## src/rtl/pipe_stage_skid.sv

```systemverilog
// pipe_stage_skid: elastic pipeline register carrying a control bundle and a data payload.
// Latency: an entry accepted at a clock edge appears on out_* right after that edge (1 cycle).
// Backpressure: with SKID=1 a second entry absorbs one stall and in_ready is registered.
//               With SKID=0 in_ready is combinational from out_ready/EN.
// Ports:
//   clk, rst            - clock, asynchronous active-high reset
//   CLR                 - synchronous flush of all held entries (counted in flush_count)
//   EN                  - stage enable; 0 stalls both accept and drain
//   in_valid/in_ready   - upstream handshake with in_ctrl/in_data
//   out_valid/out_ready - downstream handshake with out_ctrl/out_data
//   flush_count         - saturating count of valid entries discarded by CLR
module pipe_stage_skid #(
  parameter int DATA_WIDTH  = 32,
  parameter int CTRL_WIDTH  = 12,
  parameter int SKID        = 1,
  parameter int COUNT_WIDTH = 8
) (
  input  logic                   clk,
  input  logic                   rst,
  input  logic                   CLR,
  input  logic                   EN,
  input  logic                   in_valid,
  output logic                   in_ready,
  input  logic [CTRL_WIDTH-1:0]  in_ctrl,
  input  logic [DATA_WIDTH-1:0]  in_data,
  output logic                   out_valid,
  input  logic                   out_ready,
  output logic [CTRL_WIDTH-1:0]  out_ctrl,
  output logic [DATA_WIDTH-1:0]  out_data,
  output logic [COUNT_WIDTH-1:0] flush_count
);

  logic                  main_valid;
  logic [CTRL_WIDTH-1:0] main_ctrl;
  logic [DATA_WIDTH-1:0] main_data;

  logic                  skid_valid;
  logic [CTRL_WIDTH-1:0] skid_ctrl;
  logic [DATA_WIDTH-1:0] skid_data;

  logic acc;
  logic drn;
  logic main_free;

  assign drn       = main_valid & out_ready & EN;
  assign acc       = in_valid & in_ready & EN;
  // Main can take a new entry this edge if it is empty or its entry leaves.
  assign main_free = !main_valid | drn;

  // Main register: the skid entry always has priority over new input,
  // which keeps the stream in order.
  always_ff @(posedge clk or posedge rst) begin
    if (rst) begin
      main_valid <= 1'b0;
      main_ctrl  <= '0;
      main_data  <= '0;
    end else if (CLR) begin
      main_valid <= 1'b0;
      main_ctrl  <= '0;
      main_data  <= '0;
    end else if (main_free) begin
      if (skid_valid) begin
        main_valid <= 1'b1;
        main_ctrl  <= skid_ctrl;
        main_data  <= skid_data;
      end else if (acc) begin
        main_valid <= 1'b1;
        main_ctrl  <= in_ctrl;
        main_data  <= in_data;
      end else begin
        // Payload is kept on a bubble; only valid drops.
        main_valid <= 1'b0;
      end
    end
  end

  generate
    if (SKID != 0) begin : g_skid
      logic skid_cap;

      // Capture when main stays occupied, or when main is busy taking the
      // older skid entry on this same edge.
      assign skid_cap = acc & ((main_valid & !drn) | (main_free & skid_valid));

      always_ff @(posedge clk or posedge rst) begin
        if (rst) begin
          skid_valid <= 1'b0;
          skid_ctrl  <= '0;
          skid_data  <= '0;
        end else if (CLR) begin
          skid_valid <= 1'b0;
          skid_ctrl  <= '0;
          skid_data  <= '0;
        end else if (skid_cap) begin
          skid_valid <= 1'b1;
          skid_ctrl  <= in_ctrl;
          skid_data  <= in_data;
        end else if (skid_valid && main_free) begin
          skid_valid <= 1'b0;
        end
      end

      // Straight from a flop: upstream never sees a path from out_ready.
      assign in_ready = !skid_valid;
    end else begin : g_noskid
      assign skid_valid = 1'b0;
      assign skid_ctrl  = '0;
      assign skid_data  = '0;
      assign in_ready   = !main_valid | (out_ready & EN);
    end
  endgenerate

  // Flush accounting: add the number of valid entries being discarded,
  // clamped at all-ones. One extra bit is enough since at most 2 are added.
  logic [1:0]             flush_n;
  logic [COUNT_WIDTH:0]   flush_sum;

  assign flush_n   = {1'b0, main_valid} + {1'b0, skid_valid};
  assign flush_sum = {1'b0, flush_count} + (COUNT_WIDTH+1)'(flush_n);

  always_ff @(posedge clk or posedge rst) begin
    if (rst) begin
      flush_count <= '0;
    end else if (CLR) begin
      flush_count <= flush_sum[COUNT_WIDTH] ? '1 : flush_sum[COUNT_WIDTH-1:0];
    end
  end

  assign out_valid = main_valid;
  // Bubbles carry zero control so no write enables leak downstream.
  assign out_ctrl  = main_valid ? main_ctrl : '0;
  assign out_data  = main_data;

endmodule

```

## config.mk

```make
export PLATFORM = asap7
export DESIGN_NAME = pipe_stage_skid
export DESIGN_NICKNAME = d
export VERILOG_FILES = /design/src/rtl/pipe_stage_skid.sv
export SDC_FILE = /design/constraint.sdc
export NUM_CORES = 1
export LEC_CHECK = 0
export ABC_CLOCK_PERIOD_IN_PS = 481
export BUFFER_PORTS_ARGS = -buffer_cell BUFx2_ASAP7_75t_R
export CAP_MARGIN = 5
export CELL_PAD_IN_SITES_DETAIL_PLACEMENT = 2
export CELL_PAD_IN_SITES_GLOBAL_PLACEMENT = 2
export CORE_UTILIZATION = 42
export CORNER = TC
export CTS_BUF_LIST = BUFx4_ASAP7_75t_R
export CTS_CLUSTER_SIZE = 20
export DETAILED_ROUTE_END_ITERATION = 12
export PLACE_DENSITY_LB_ADDON = 0.1
export SETUP_SLACK_MARGIN = 5.0
export SLEW_MARGIN = 0
export SYNTH_ARGS = -nofsm -noshare
export SYNTH_HDL_FRONTEND = slang
export SYNTH_SLANG_ARGS = --single-unit
```

## constraint.sdc

```tcl
# times in ps, capacitances in fF
create_clock -name clk -period 481 [get_ports clk]
set_input_delay 0 -clock clk [delete_from_list [all_inputs] [get_ports clk]]
set_output_delay 0 -clock clk [all_outputs]
set_load 3 [all_outputs]
```

==> flow_metrics.env, run 1 <==
export IMPL_status="finished clean"
export IMPL_layout_nets=845
export IMPL_nFillCells=1237
export IMPL_critical_path_required_ps=530
export IMPL_reg2reg_slack_ps=142
export IMPL_ctsResizeCount=0
export IMPL_top_layer="M5"
export IMPL_leakage_nw=66.8
export IMPL_cts_buffers=9
export IMPL_fin_crit_ps=339
export IMPL_path_max_fanout=35
export IMPL_slowest_stage="BUFx3"
export IMPL_die_area_sq_um=229
export IMPL_clock_root_buffer="BUFx4"
export IMPL_skew_ps=5.08
export IMPL_gp_congestion=0.539
export IMPL_die_w_um=15.1
export IMPL_fmax_mhz=2950
export IMPL_cts_clk_slew_worst_paths_ps=29
export IMPL_viasPerCell=6.51
export IMPL_holdCritPathClass="in -> reg"
export IMPL_clock_latency_ps=67
export IMPL_port_buffers=103
export IMPL_initial_utilization_pct=42.7
export IMPL_power_density_nw_per_um2=4650
export IMPL_utilization_pct=56.6
export IMPL_synth_seq_area_share_pct=51.4
export IMPL_num_rows=48
export IMPL_wl_m2_um=718
export IMPL_worst_setup_path_start_kind="register"
export IMPL_synthSimpleGateAreaFrac_pct=10.6
export IMPL_grt_usage_pct=10.7
export IMPL_drtAntennaViolNets=0
export IMPL_dpl_cell_count=721
export IMPL_diodes=0
export IMPL_yosys_area_share_xor_xnor_pct=0.222
export IMPL_irDropWorstVdd_v=0.00138
export IMPL_synthToLayoutAreaGrowth_pct=32.6
export IMPL_cp_depth=5
export IMPL_drive_gt1_share_pct=48.6
export IMPL_clock_sinks=98
export IMPL_postSynthAreaPerCell_sq_um=0.159
export IMPL_end_kind="register"
export IMPL_finalNonFillerCells=894
export IMPL_worst_slack_ps=142
export IMPL_tightest_slew_ps=225
export IMPL_htreeDepth=3
export IMPL_slew_headroom_pct=29.5
export IMPL_cp_cell_sequence="BUFx3, AO221x2, BUFx3, NAND2x1, BUFx2"
export IMPL_synth_ff_latch_count=98
export IMPL_syn_inst=455
export IMPL_area_sequential_sq_um=37.1
export IMPL_drt_total_wl_um=2000
export IMPL_tns_ps=0
export IMPL_cp_top_family="buffers and inverters"
export IMPL_grt_max_degree=73
export IMPL_yosysWarningCount=1
export IMPL_fp_dieH_um=15.1
export IMPL_synth_fa_ha_area_share_pct=0.282
export IMPL_routedWlPerCell_um=2.24
export IMPL_p_total_mw=0.446
export IMPL_dr_pass1_iters=2
export IMPL_place_ws_ps=163
export IMPL_hold_ws_ps=2.95
export IMPL_dr_wl_m4_um=155
export IMPL_finalHoldViolations=0
export IMPL_place_hpwl_um=1080
export IMPL_hold_buffers=148
export IMPL_drt_iter0_markers=120
export IMPL_path_buf_inv=3
export IMPL_core_area_sq_um=169
export IMPL_critPathArrivalTime_ps=388
export IMPL_max_stage_delay_ps=79
export IMPL_fin_crit_sh_pct=70.5
export IMPL_grt_pass1_vias=5932
export IMPL_drv_cap=0
export IMPL_design_area_sq_um=95.8
export IMPL_grt_pass1_wl_um=3100
export IMPL_worstRegToRegCells=5
export IMPL_cpMostUsedCell="BUFx3"
export IMPL_wl_m3_um=1070
export IMPL_whs_path_depth=6
export IMPL_synth_area_sq_um=72.3
export IMPL_num_vias=5818
export IMPL_postCtsSetupBuffers=0
export IMPL_slew_violations=0
export IMPL_rsz0062_at_grt="false"
export IMPL_synth_comb_area_leader="compound AO/OA/AOI/OAI gates"
export IMPL_dpl_instance_area_sq_um=82.9
export IMPL_cts_tree="done"
export IMPL_io_pin_count=104
export IMPL_multiInputGateArea_sq_um=26.6
export IMPL_synth_cell_types=32
export IMPL_path_class="reg -> reg"
export IMPL_route_detailed_drc=0
export IMPL_synth_compound_area_share_pct=25.7
export IMPL_finalSetupViolCount=0
export IMPL_clock_path_buffers=2
export IMPL_overflow=0
[where the power goes]
group / internal (mW) / total [mW] / switching (mW) / leakage, nW
sequential: 0.166 / 0.184 / 0.0176 / 14.4
combinational: 0.0600 / 0.136 / 0.0759 / 50.7
clock: 0.0471 / 0.126 / 0.0785 / 1.64
[cells by family after synthesis]
family | count (synthesis)
adder cells (fa/ha/maj) | 1
other | 1
flip-flops | 98
AND/OR/NAND/NOR | 83
buffers and inverters | 125
AO/OA/AOI/OAI | 146
XOR/XNOR | 1
[Yosys cell counts, drive strengths merged]
cell type	count	area, sq um
AO31	1	0.233
INV	89	3.94
OAI22	44	6.42
OR2	5	0.437
AND5	4	0.642
AO221	1	0.146
NAND2	49	4.34
AND2	3	0.262
OA21	46	4.69
OR4	2	0.219
DFFASRHQN	98	37.1
AOI21	3	0.350
TIEHI	1	0.0437
FA	1	0.204
OR3	3	0.262
BUF	36	4.56
AO32	44	5.72
XNOR2	1	0.160
AO21	4	0.350
AO211	1	0.233
OA31	2	0.437
NOR2	17	1.49
[per-layer routing]
metal,up-vias,global-route usage (%)
M1,2122,-
M2,3291,23.1
M3,338,23.4
M4,67,2.48
M5,0,3.03
M6,0,0
M7,-,0
[layout by cell type (no fill, tap or decap), types with 2 or more instances in the layout]
cell type and n:
BUFx2 261, INVx1 86, NAND2x1 48, OR2x2 5, OA31x2 2, AND5x1 3, INVx2 2, AO21x1 4
OR3x1 3, DFFASRHQNx1 98, TIEHIx1 98, OA21x2 46, AND2x2 3, BUFx3 5, NOR2x1 17, OAI22x1 44
INVx3 4, AO32x2 40, AOI21x1 3, BUFx4 12, AO32x1 4
[sequential cells by signal, indices dropped and copies added (netlist names)]
register and flops:
out_valid 1, skid_data 32, flush_count 8, main_ctrl 12, skid_valid 1, out_data 32
skid_ctrl 12
[path summary, 6_finish.rpt]
path                                    startpoint                          to
max in group asynchronous                      rst    out_data[11]$_DFFE_PP0P_
setup / recovery            skid_valid$_DFFE_PP0P_       out_valid$_DFFE_PP0P_
hold reg to reg            out_data[6]$_DFFE_PP0P_     out_data[6]$_DFFE_PP0P_
setup reg to reg            skid_valid$_DFFE_PP0P_       out_valid$_DFFE_PP0P_
min in group asynchronous                      rst  flush_count[7]$_DFFE_PP0P_
hold / removal                         in_data[10]    out_data[10]$_DFFE_PP0P_
[cell type report]
| type | count | area share [%] |
|---|---|---|
| clock buffers | 12 | 1.28 |
| repair buffers | 267 | 20.5 |
| clock inverters | 3 | 0.213 |
| flip-flops and latches | 98 | 38.8 |
| multi-input cells | 231 | 27.8 |
| inverters | 89 | 4.14 |
| well taps | 96 | 2.92 |
| tie cells | 98 | 4.47 |
[worst register-to-register path: stages, from the launching register on]
cell         delay [ps]
DFFASRHQNx1          65
BUFx3                41
AO221x2              74
BUFx3                81
NAND2x1              39
BUFx2                24
(Power assumes the default switching activity.)
==> run 2: changes to the inputs <==
--- a/config.mk
+++ b/config.mk
@@ -5,12 +5,12 @@
 export SDC_FILE = /design/constraint.sdc
 export NUM_CORES = 1
 export LEC_CHECK = 0
-export ABC_CLOCK_PERIOD_IN_PS = 481
+export ABC_CLOCK_PERIOD_IN_PS = 350
 export BUFFER_PORTS_ARGS = -buffer_cell BUFx2_ASAP7_75t_R
 export CAP_MARGIN = 5
 export CELL_PAD_IN_SITES_DETAIL_PLACEMENT = 2
 export CELL_PAD_IN_SITES_GLOBAL_PLACEMENT = 2
-export CORE_UTILIZATION = 42
+export CORE_UTILIZATION = 39
 export CORNER = TC
 export CTS_BUF_LIST = BUFx4_ASAP7_75t_R
 export CTS_CLUSTER_SIZE = 20
==> constraint.sdc (replaced) <==
# times in ps, capacitances in fF
create_clock -name clk -period 350 [get_ports clk]
set_input_delay 0 -clock clk [delete_from_list [all_inputs] [get_ports clk]]
set_output_delay 0 -clock clk [all_outputs]
set_load 3 [all_outputs]
==> run 2 against run 1 <==
  * Global-route usage fell by 1.6 points
  * Clock-buffer cell count decreased by 2
  * Via count is 0.53% lower
  * Cell count up 2.1%
  * Flip-flop and latch count unchanged
  * Clock power is 36% higher
==> flow_metrics.env, run 2 (synthesized netlist as in run 1, its figures left out) <==
export IMPL_status="finished clean"
export IMPL_finalHoldViolations=0
export IMPL_dpl_cell_count=731
export IMPL_critPathArrivalTime_ps=374
export IMPL_core_area_sq_um=183
export IMPL_drt_iter0_markers=162
export IMPL_fin_crit_ps=312
export IMPL_fmax_mhz=3210
export IMPL_drtAntennaViolNets=0
export IMPL_viasPerCell=6.34
export IMPL_routedWlPerCell_um=2.08
export IMPL_htreeDepth=3
export IMPL_synthToLayoutAreaGrowth_pct=34.7
export IMPL_path_max_fanout=44
export IMPL_power_density_nw_per_um2=6280
export IMPL_mostFrequentLayoutCells="269 x BUFx2, 98 x DFFASRHQNx1, 98 x TIEHIx1"
export IMPL_finalSetupViolCount=0
export IMPL_end_kind="register"
export IMPL_die_w_um=15.6
export IMPL_tns_ps=0
export IMPL_drv_cap=0
export IMPL_diodes=0
export IMPL_num_rows=50
export IMPL_reg2reg_slack_ps=38
export IMPL_grt_pass1_vias=6005
export IMPL_place_hpwl_um=1100
export IMPL_postCtsSetupBuffers=0
export IMPL_grt_max_degree=77
export IMPL_path_buf_inv=2
export IMPL_irDropWorstVdd_v=0.00248
export IMPL_leakage_nw=69.0
export IMPL_skew_ps=4.78
export IMPL_port_buffers=103
export IMPL_grt_pass1_wl_um=2920
export IMPL_cp_cell_sequence="INVx1, OR4x2, AO32x2, BUFx2"
export IMPL_slowest_stage="OR4x2"
export IMPL_initial_utilization_pct=39.5
export IMPL_cts_tree="done"
export IMPL_holdCritPathClass="in -> reg"
export IMPL_finalNonFillerCells=913
export IMPL_slew_headroom_pct=50.5
export IMPL_die_area_sq_um=244
export IMPL_path_class="reg -> reg"
export IMPL_dr_pass1_iters=4
export IMPL_grt_usage_pct=9.17
export IMPL_clock_sinks=98
export IMPL_overflow=0
export IMPL_rsz0062_at_grt="false"
export IMPL_gp_congestion=0.535
export IMPL_drt_total_wl_um=1900
export IMPL_clock_root_buffer="BUFx4"
export IMPL_cp_top_family="simple AND/OR/NAND/NOR gates"
export IMPL_layout_nets=859
export IMPL_cts_buffers=9
export IMPL_clock_path_buffers=2
export IMPL_slew_violations=0
export IMPL_worst_setup_path_start_kind="register"
export IMPL_ctsResizeCount=0
export IMPL_fp_dieH_um=15.6
export IMPL_max_stage_delay_ps=98
export IMPL_route_detailed_drc=0
export IMPL_io_pin_count=104
export IMPL_cts_clk_slew_worst_paths_ps=30
export IMPL_drive_gt1_share_pct=49.6
export IMPL_critical_path_required_ps=412
export IMPL_p_total_mw=0.612
export IMPL_hold_buffers=150
export IMPL_tightest_slew_ps=159
export IMPL_num_vias=5787
export IMPL_clock_latency_ps=67
export IMPL_final_common_cell="BUFx2"
export IMPL_fin_crit_sh_pct=89.1
[run 2: cell types whose count changed in the layout (fill, tap and decap cells not counted), sizes merged]
cell  before  now
BUF      279  291
INV       92   95
[run 2: final cells by class]
cell class                 instances  area [sq um]
clock buffer                      10          1.02
clock inverter                     6         0.437
fill                            1320          85.6
inverter                          89          3.97
multi-input combinational        231          26.6
sequential                        98          37.1
tap                              100          2.92
tie                               98          4.29
timing repair buffer             281          21.0
[run 2: layer usage]
metal | vias to the layer above | track usage (%) | wire (um)
M1 | 2151 | - | -
M2 | 3282 | 19.4 | 686
M3 | 285 | 20.3 | 1020
M4 | 69 | 2.19 | 128
M5 | 0 | 2.51 | 60
M6 | 0 | 0 | 0
M7 | - | 0 | 0
[run 2: through the flow]
stage / instance area (sq um) / worst slack [ps] / util, % / hold slack [ps]
final: 97.4 / 38.0 / 53.2 / 1.47
after global routing: 97.4 / 33.6 / 53.2 / -1.10
after CTS: 96.2 / 47.0 / 52.6 / -25.5
after detailed placement: 83.8 / 70.4 / 45.8 / 21.1
after global placement: 83.8 / 74.5 / 45.8 / 21.1
after floorplan: 76.5 / 90.3 / - / 6.35
[run 2: worst paths after layout]
| kind | depth (start not counted) | startpoint | endpoint |
|---|---|---|---|
| worst max-delay path | 4 | skid_valid$_DFFE_PP0P_ | skid_data[11]$_DFFE_PP0P_ |
| worst max register to register | 4 | skid_valid$_DFFE_PP0P_ | skid_data[11]$_DFFE_PP0P_ |
| worst min-delay path | 6 | in_ctrl[6] | main_ctrl[6]$_DFFE_PP0P_ |
| max in group asynchronous | 6 | rst | main_ctrl[3]$_DFFE_PP0P_ |
| min in group asynchronous | 6 | rst | skid_data[22]$_DFFE_PP0P_ |
| worst min register to register | 1 | out_data[18]$_DFFE_PP0P_ | out_data[18]$_DFFE_PP0P_ |
[run 2: tightest hold or removal path, cell delays in order]
cell     delay [ps]
BUFx2            15
BUFx2            17
BUFx2            18
NAND2x1           9
OA21x2           18
OAI22x1           8
[run 2: report_power, final]
part / switching, mW / internal, mW / leakage [nW]
logic: 0.103 / 0.0850 / 53.0
registers: 0.0235 / 0.229 / 14.4
clock network: 0.113 / 0.0580 / 1.65
==> run 3: changes to the inputs <==
--- a/config.mk
+++ b/config.mk
@@ -12,7 +12,7 @@
 export CELL_PAD_IN_SITES_GLOBAL_PLACEMENT = 2
 export CORE_UTILIZATION = 39
 export CORNER = TC
-export CTS_BUF_LIST = BUFx4_ASAP7_75t_R
+export CTS_BUF_LIST = BUFx8_ASAP7_75t_R
 export CTS_CLUSTER_SIZE = 20
 export DETAILED_ROUTE_END_ITERATION = 12
 export PLACE_DENSITY_LB_ADDON = 0.1
==> run 3 against run 2 <==
  * Combinational power fell by 4%
  * Global-route usage down 0.50 points
  * Non-clock buffer count down 59
  * Cell area down 3.4%
  * Clock-buffer cell count grew 2
  * Clock skew down 0.65 ps
  * Clock power rose by 39%
  * First-iteration DRC count increased by 8.0%
  * Hold slack got worse by 0.27 ps
  * Critical path depth unchanged
  * Largest cell class unchanged
  * Largest power group unchanged
==> flow_metrics.env, run 3 (synthesized netlist as in run 1, its figures left out) <==
export IMPL_status="finished clean"
export IMPL_whs_path_depth=5
export IMPL_power_density_nw_per_um2=7140
export IMPL_num_rows=50
export IMPL_finalHoldViolations=0
export IMPL_leakage_nw=63.9
export IMPL_die_area_sq_um=244
export IMPL_fmax_mhz=3420
export IMPL_critPathArrivalTime_ps=343
export IMPL_min_from="in_data[24]"
export IMPL_wl_m2_um=638
export IMPL_cp_cell_sequence="INVx1, OR4x2, AO32x1, BUFx2"
export IMPL_r2r_start="skid_valid$_DFFE_PP0P_"
export IMPL_p_seq_share_pct=37.7
export IMPL_reg2reg_slack_ps=57
export IMPL_clock_sinks=98
export IMPL_crit_path_start="skid_valid$_DFFE_PP0P_"
export IMPL_worst_slack_ps=57.4
export IMPL_initial_utilization_pct=39.5
export IMPL_drt_iter0_markers=175
export IMPL_clock_path_buffers=2
export IMPL_critical_path_required_ps=401
export IMPL_cts_tree="done"
export IMPL_wl_m3_um=928
export IMPL_viasPerCell=6.42
export IMPL_overflow=0
export IMPL_drv_cap=0
export IMPL_port_buffers=103
export IMPL_tightest_slew_ps=154
export IMPL_grt_max_degree=77
export IMPL_postCtsSetupBuffers=0
export IMPL_cp_top_family="simple AND/OR/NAND/NOR gates"
export IMPL_place_hpwl_um=1100
export IMPL_tns_ps=0
export IMPL_slew_violations=0
export IMPL_fp_dieH_um=15.6
export IMPL_synthToLayoutAreaGrowth_pct=30.1
export IMPL_slowest_stage="OR4x2"
export IMPL_nFillCells=1268
export IMPL_internal_power_mw=0.432
export IMPL_dr_wl_m4_um=114
export IMPL_rsz0062_at_grt="false"
export IMPL_gp_congestion=0.535
export IMPL_grt_pass1_vias=5673
export IMPL_finalSetupViolCount=0
export IMPL_layout_nets=800
export IMPL_final_common_cell="BUFx2"
export IMPL_combPwrFrac_pct=27.0
export IMPL_max_stage_delay_ps=101
export IMPL_io_pin_count=104
export IMPL_whs_endpoint="out_data[24]$_DFFE_PP0P_"
export IMPL_num_vias=5479
export IMPL_skew_ps=4.14
export IMPL_drive_gt1_share_pct=45.5
export IMPL_drtAntennaViolNets=0
export IMPL_routedWlPerCell_um=2.04
export IMPL_mostFrequentLayoutCells="210 x BUFx2, 98 x DFFASRHQNx1, 98 x TIEHIx1"
export IMPL_clockPowerShare_pct=35.3
export IMPL_hold_ws_ps=1.20
export IMPL_clock_root_buffer="BUFx8"
export IMPL_clock_latency_ps=56
export IMPL_irDropWorstVdd_v=0.00255
export IMPL_p_total_mw=0.671
export IMPL_p_sw_share_pct=35.7
export IMPL_r2r_end="skid_ctrl[8]$_DFFE_PP0P_"
export IMPL_core_area_sq_um=183
export IMPL_holdCritPathClass="in -> reg"
export IMPL_die_w_um=15.6
export IMPL_cts_clk_slew_worst_paths_ps=19
export IMPL_grt_usage_pct=8.67
export IMPL_end_kind="register"
export IMPL_p_switching_mw=0.240
export IMPL_grt_pass1_wl_um=2760
export IMPL_slew_headroom_pct=51.7
export IMPL_route_detailed_drc=0
export IMPL_fin_crit_ps=293
export IMPL_htreeDepth=3
export IMPL_worstRegToRegCells=4
export IMPL_drt_total_wl_um=1740
export IMPL_dr_pass1_iters=4
export IMPL_path_max_fanout=44
export IMPL_worst_setup_path_start_kind="register"
export IMPL_utilization_pct=51.4
export IMPL_cts_buffers=9
export IMPL_fin_crit_sh_pct=83.6
export IMPL_path_buf_inv=2
export IMPL_path_class="reg -> reg"
export IMPL_place_ws_ps=70.4
export IMPL_diodes=0
-- run 3: changes by cell type in the layout (fill, tap and decap cells not counted) --
cell and delta:
BUFx2 -59, BUFx4 -10, BUFx8 +12, INVx1 +1, INVx2 -3
-- run 3: layer usage --
layer  GRT usage, %  part of all wire, %  vias to the layer above
M5             2.46                  3.4                        0
M7                0                    0                        -
M4             2.22                  6.5                       60
M3             19.3                   53                      235
M6                0                    0                        0
M2             18.1                   37                     3151
M1                -                    -                     2033
-- run 3: worst max-delay path by stage --
stage / to / slack (ps) / cells past startpoint
after floorplan: flush_count[0]$_DFFE_PP0P_ / 90 / 1
after global placement: skid_data[7]$_DFFE_PP0P_ / 75 / 3
after detailed placement: skid_data[12]$_DFFE_PP0P_ / 70 / 3
after CTS: skid_ctrl[8]$_DFFE_PP0P_ / 59 / 4
after global routing: skid_ctrl[8]$_DFFE_PP0P_ / 50 / 4
final: skid_ctrl[8]$_DFFE_PP0P_ / 57 / 4
-- run 3: timing repair --
action | in CTS | in global routing
hold buffers | 102 | 5
endpoints found under the setup margin | 0 | 0
hold endpoints to repair | 115 | 5
gates resized for setup | 0 | 0
-- run 3: worst min-delay path: stages --
cell and delay, ps:
BUFx2 15, BUFx2 19, NAND2x1 10, OA21x2 18
OAI22x1 9
-- run 3: area by class of cell --
type                    count  area, sq um  area share, %
repair buffers            222         16.7           17.8
inverters                  89         3.97           4.22
well taps                 100         2.92           3.10
clock inverters             4        0.306          0.326
multi-input cells         231         26.6           28.3
flip-flops and latches     98         37.1           39.5
clock buffers              12         2.10           2.23
tie cells                  98         4.29           4.56
-- run 3: stage by stage --
step | area, sq um | instances
after global placement | 83.8 | 731
after CTS | 93.7 | 849
after global routing | 94.0 | 854
after floorplan | 76.5 | 552
after detailed placement | 83.8 | 731
final | 94.0 | 854
-- run 3: power by group through the flow --
stage          Sequential [mW]  Clock, mW  Combinational (mW)
2_1_floorplan            0.253          0               0.131
3_3_place_gp             0.258          0               0.160
3_5_place_dp             0.259          0               0.162
4_1_cts                  0.253      0.240               0.181
5_1_grt                  0.255      0.250               0.191
6_report                 0.253      0.237               0.181
